<file path="config.mk">
export PLATFORM = ihp-sg13g2
export DESIGN_NAME = execute_stage
export DESIGN_NICKNAME = d
export VERILOG_FILES = /design/src/rtl/pkg_uc.sv /design/src/rtl/execute_stage_alu.sv /design/src/rtl/execute_stage.sv
export SDC_FILE = /design/constraint.sdc
export NUM_CORES = 1
export LEC_CHECK = 0
export ABC_AREA = 1
export BUFFER_PORTS_ARGS = -buffer_cell sg13g2_buf_2
export CORE_MARGIN = 30
export CORE_UTILIZATION = 54
export DETAILED_ROUTE_END_ITERATION = 16
export PLACE_DENSITY = 0.78
export SYNTH_ARGS = -nofsm -noshare
export SYNTH_HDL_FRONTEND = slang
export SYNTH_SLANG_ARGS = --single-unit
</file>
<file path="constraint.sdc">
create_clock -name clock -period 2.8 [get_ports clock]
set_clock_uncertainty 0.2 [all_clocks]
set_input_delay 0.28 -clock clock [delete_from_list [all_inputs] [get_ports clock]]
set_output_delay 0.28 -clock clock [all_outputs]
set_load 0.1 [all_outputs]
</file>
<file path="src/rtl/pkg_uc.sv">
// pkg_uc: shared widths, ALU opcodes and the decode-to-execute bundle.
package pkg_uc;
    localparam int DATA_W  = 16;
    localparam int ADRS_W  = 2;
    localparam int SHAMT_W = $clog2(DATA_W);

    typedef logic [ADRS_W-1:0] t_RFadrs;
    typedef logic [DATA_W-1:0] t_data;

    typedef enum logic [2:0] {
        ALU_ADD  = 3'd0,
        ALU_SUB  = 3'd1,
        ALU_AND  = 3'd2,
        ALU_OR   = 3'd3,
        ALU_XOR  = 3'd4,
        ALU_SHL  = 3'd5,
        ALU_SHR  = 3'd6,
        ALU_PASS = 3'd7
    } t_ALUop;

    typedef struct packed {
        logic    ALUsrc1;
        logic    ALUsrc2;
        t_ALUop  ALUop;
        logic    wr_en;
        logic    dataoutv;
        t_RFadrs src1;
        t_RFadrs src2;
        t_data   dat1;
        t_data   dat2;
        t_data   imm;
        t_RFadrs dst;
    } t_IDtoEX;
endpackage

</file>
<file path="src/rtl/execute_stage_alu.sv">
// alu: combinational datapath of the execute stage.
module alu
    import pkg_uc::*;
(
    input  t_ALUop op,
    input  t_data  a,
    input  t_data  b,
    output t_data  res,
    output logic   zero
);
    always_comb begin
        res = b;
        case (op)
            ALU_ADD: res = a + b;
            ALU_SUB: res = a - b;
            ALU_AND: res = a & b;
            ALU_OR:  res = a | b;
            ALU_XOR: res = a ^ b;
            ALU_SHL: res = a << b[SHAMT_W-1:0];
            ALU_SHR: res = a >> b[SHAMT_W-1:0];
            default: res = b;
        endcase
        zero = (res == '0);
    end
endmodule

</file>
<file path="src/rtl/execute_stage.sv">
// execute_stage: x0->x1 capture, ALU with x2/x3 forwarding, x2 result/write-back registers.
module execute_stage
    import pkg_uc::*;
(
    input  logic              clock,
    input  logic              reset,
    input  logic              internal_reset,
    input  logic              stalled,
    input  logic              ALUsrc1x0,
    input  logic              ALUsrc2x0,
    input  logic [2:0]        ALUopx0,
    input  logic              wr_enx0,
    input  logic              dataoutvx0,
    input  logic [ADRS_W-1:0] src1x0,
    input  logic [ADRS_W-1:0] src2x0,
    input  logic [DATA_W-1:0] dat1x0,
    input  logic [DATA_W-1:0] dat2x0,
    input  logic [DATA_W-1:0] immx0,
    input  logic [ADRS_W-1:0] dstx0,
    output logic [ADRS_W-1:0] dstx2,
    output logic [DATA_W-1:0] dataoutx2,
    output logic              wr_enx2,
    output logic              dataoutvx2,
    output logic              zerox2
);
    t_IDtoEX x1;
    t_RFadrs dstx3;
    t_data   datx3;
    logic    wr_enx3;
    t_data   fwd1, fwd2, a, b, res;
    logic    zero;

    // x2 is the younger producer, so its match must win over x3
    always_comb begin
        fwd1 = (wr_enx2 && dstx2 == x1.src1) ? dataoutx2 :
               (wr_enx3 && dstx3 == x1.src1) ? datx3 : x1.dat1;
        fwd2 = (wr_enx2 && dstx2 == x1.src2) ? dataoutx2 :
               (wr_enx3 && dstx3 == x1.src2) ? datx3 : x1.dat2;
        a    = x1.ALUsrc1 ? '0 : fwd1;
        b    = x1.ALUsrc2 ? x1.imm : fwd2;
    end

    alu u_alu (
        .op  (x1.ALUop),
        .a   (a),
        .b   (b),
        .res (res),
        .zero(zero)
    );

    always_ff @(posedge clock) begin
        if (reset || internal_reset) begin
            x1         <= '0;
            dstx2      <= '0;
            dataoutx2  <= '0;
            wr_enx2    <= 1'b0;
            dataoutvx2 <= 1'b0;
            zerox2     <= 1'b0;
            dstx3      <= '0;
            datx3      <= '0;
            wr_enx3    <= 1'b0;
        end else begin
            x1 <= '{ALUsrc1: ALUsrc1x0, ALUsrc2: ALUsrc2x0, ALUop: t_ALUop'(ALUopx0),
                    wr_en: wr_enx0 && !stalled, dataoutv: dataoutvx0 && !stalled,
                    src1: src1x0, src2: src2x0, dat1: dat1x0, dat2: dat2x0,
                    imm: immx0, dst: dstx0};
            dstx2      <= x1.dst;
            dataoutx2  <= res;
            wr_enx2    <= x1.wr_en;
            dataoutvx2 <= x1.dataoutv;
            zerox2     <= zero;
            dstx3      <= dstx2;
            datx3      <= dataoutx2;
            wr_enx3    <= wr_enx2;
        end
    end
endmodule

</file>
==> results by group <==
Drt
  • Vias: 9240
  • Routed Antenna Nets: 0
  • Metal3 wire len: 14700 um
  • Iter 0 DRT Violations: 829
  • DR top layer: Metal5
  • TritonRoute pass-1 iters: 5
  • Routed wire length per instance: 25.5 um
  • Metal2 wire length: 20000 um
  • Post-Route WL: 40100 um
  • Vias per cell: 5.88
  • Metal4 WL: 5240 um
  • DRC viols: 0

Die
  • TAP cells: 0
  • Die X-Extent: 214 um
  • Die Y: 214 um
  • Die area: 0.0460 mm^2
  • Initial Util: 55.3%
  • Placeable Area: 0.0233 mm^2
  • Boundary Pins: 86
  • Row count: 40

Placed design
  • Placed cells: 1445
  • Placed cell area: 0.0162 mm^2
  • # port buffers: 85
  • Estimated wirelength of the detail-placed design: 26800 um
  • Routability cong.: 0.561

Setup path
  • CP top delay family: simple AND/OR/NAND/NOR gates
  • Crit path max fanout: 5
  • Critical path launch point type: flip-flop
  • Crit path DAT: 3200 ps
  • Most common cell on crit path: nand3_1
  • Buf/Inv on CP: 6
  • Largest stage delay, worst path: 210 ps
  • CP Capture Type: flip-flop
  • Slowest cell on the critical path: dfrbpq_2
  • Critical Setup Path Class: reg2reg
  • R2R Setup Slk: -420 ps
  • Required time of the critical path: 2780 ps

CTS
  • Htree depth: 4
  • Clk slew on worst S/H paths: 30 ps
  • Clock buffer depth: 2
  • CTS root buffer: buf_8
  • CTS Sinks: 101
  • CTS tree: done
  • CTS buffer count: 17
  • Clk Latency, worst-skew pair: 300 ps

Yosys
  • Post-Syn Area: 0.0129 mm^2
  • Distinct cells, synth: 32
  • Main flop type after synthesis: dfrbpq_1
  • Sequential fraction of the synthesis area: 38.4%
  • YS warnings: 1
  • Mapped Cells: 1027
  • Mean area per synthesized cell: 12.5 um^2
  • Flop and latch count out of synthesis: 101

STA
  • Worst setup margin: -422 ps
  • Final setup vio count: 8
  • Fin. max-slew vios: 0
  • Max-fanout violation count: 1
  • Final Hold Vio Count: 0
  • FMAX: 310 MHz
  • Tmin final: 3220 ps
  • Slew headroom: 84.8%
  • Crit share post-route: 115%
  • RSZ-0062 raised after global routing: true
  • Slew @ Worst Pin: 381 ps

Cells and area
  • Fin cells: 1572
  • Fillers: 938
  • Area Growth Syn to Fin: 43.2%
  • Ant. Diodes: 0
  • Share of cells above drive strength 1: 13.3%
  • Final Net Count: 1624
  • Fin area: 0.0184 mm^2

Power
  • Pwr/cell area: 231 mW/mm^2
  • VDD IR max: 4.56 mV
  • Pleak: 454 nW
  • Final Power: 4.27 mW

Global routing
  • Initial antenna violation count: 0
  • Final global-route overflow total: 0
  • Largest net degree at the start of global routing: 17
  • GRT Util Overall: 11.2%
  • Vias in the first global route: 8550
  • Global-route wire length before repair: 59100 um

Worst hold path
  • Hold/Removal Path Class: reg2reg

Run
  • Max cap viols: 0

Status
  • Failing checks: max-fanout violations, negative setup slack
  • Status: complete, but fails checks
==> registers in the layout, summed over array words and instances (netlist names) <==
register,count
dataoutx2,16
datx3,16
wr_enx2,1
x1,61
wr_enx3,1
dstx3,2
zerox2,1
dataoutvx2,1
dstx2,2
==> power by group <==
group	switching, mW	total (mW)	internal [mW]
clock	0.479	1.36	0.883
combinational	0.495	0.858	0.363
sequential	0.0248	2.05	2.02
total	0.998	4.27	3.27
==> per-layer routing <==
layer	up-vias	track usage [%]
Metal1	4409	-
Metal2	4114	30.2
Metal3	707	15.0
Metal4	10	1.70
Metal5	-	0
==> cells by family (layout without fill, tap and decap cells) <==
family / after synthesis / after routing / synth area share (%)
other: 1 / 101 / 0.0564
AOI/OAI and AO/OA: 244 / 244 / 18.0
and+or+nand+nor: 498 / 498 / 32.5
buffers and inverters: 158 / 603 / 8.16
xor gates and xnor gates: 25 / 25 / 2.82
DFF: 101 / 101 / 38.4
==> stage by stage <==
step | hold slack, ps | worst slack (ps) | TNS (ps) | util, %
after floorplan | 46.4 | -9.35 | -13.3 | -
after global placement | 48.0 | -226 | -459 | 69.4
after detailed placement | 49.9 | -294 | -1020 | 69.4
after CTS | 58.2 | -226 | -841 | 78.2
after global routing | 81.2 | -609 | -4010 | 79.2
final | 67.6 | -422 | -2170 | 79.2
==> layout by cell type (no fill, tap or decap), types with 27 or more instances in the layout <==
cell	netlist	final
o21ai_1	105	105
inv_1	97	105
a21oi_1	105	95
buf_2	6	108
nand2b_1	33	33
nand2_1	160	148
nor2b_1	85	84
and2_1	36	34
nand2_2	15	27
buf_1	45	293
nor2_1	73	65
dlygate4sd3_1	0	62
dfrbpq_1	101	95
nand3_1	56	56
tiehi	1	101
==> final timing paths <==
path | from | to | depth (start not counted)
worst max-delay path | dstx3[0]$_SDFF_PP0_ | dataoutx2[13]$_SDFF_PP0_ | 29
worst min-delay path | x1[0]$_SDFF_PP0_ | dstx2[0]$_SDFF_PP0_ | 1
worst max register to register | dstx3[0]$_SDFF_PP0_ | dataoutx2[13]$_SDFF_PP0_ | 29
worst min register to register | x1[0]$_SDFF_PP0_ | dstx2[0]$_SDFF_PP0_ | 1
==> cell type report <==
cell class | instances | area (um^2) | share of cell area [%]
Clock buffer | 21 | 778 | 4.22
Clock inverter | 11 | 59.9 | 0.325
Inverter | 100 | 555 | 3.01
Multi-Input combinational cell | 767 | 7030 | 38.1
Sequential cell | 101 | 4960 | 26.9
Tie cell | 101 | 733 | 3.97
Timing Repair Buffer | 471 | 4340 | 23.5
==> worst reg2reg max path: cells and delay by family, from the launching register on <==
family	cells	stage delay, ps
flops	1	210
compound gates	4	460
simple gates	18	1540
xor+xnor	1	100
buf+inv	6	570
==> Yosys cell counts (15+ instances only) <==
cell	number	share of area, %
dfrbpq_1	101	38
nor2_1	73	4.1
nand2_2	15	1.3
and2_1	36	2.5
nand2_1	160	9.0
a21oi_1	105	7.4
xnor2_1	21	2.4
o21ai_1	105	7.4
nand3_1	56	3.9
nand2b_1	33	2.3
buf_1	45	2.5
a22oi_1	21	1.8
nor2b_1	85	6.0
inv_1	97	4.1
==> timing repair <==
action / in CTS / in global routing
endpoints found under the setup margin: 6 / 11
pin swaps: 16 / 29
endpoints found under the hold margin: 61 / 0
setup buffers: 20 / 26
resized for setup: 17 / 35
hold buffers: 62 / 0
No activity file was read; power rests on OpenSTA's default activity.
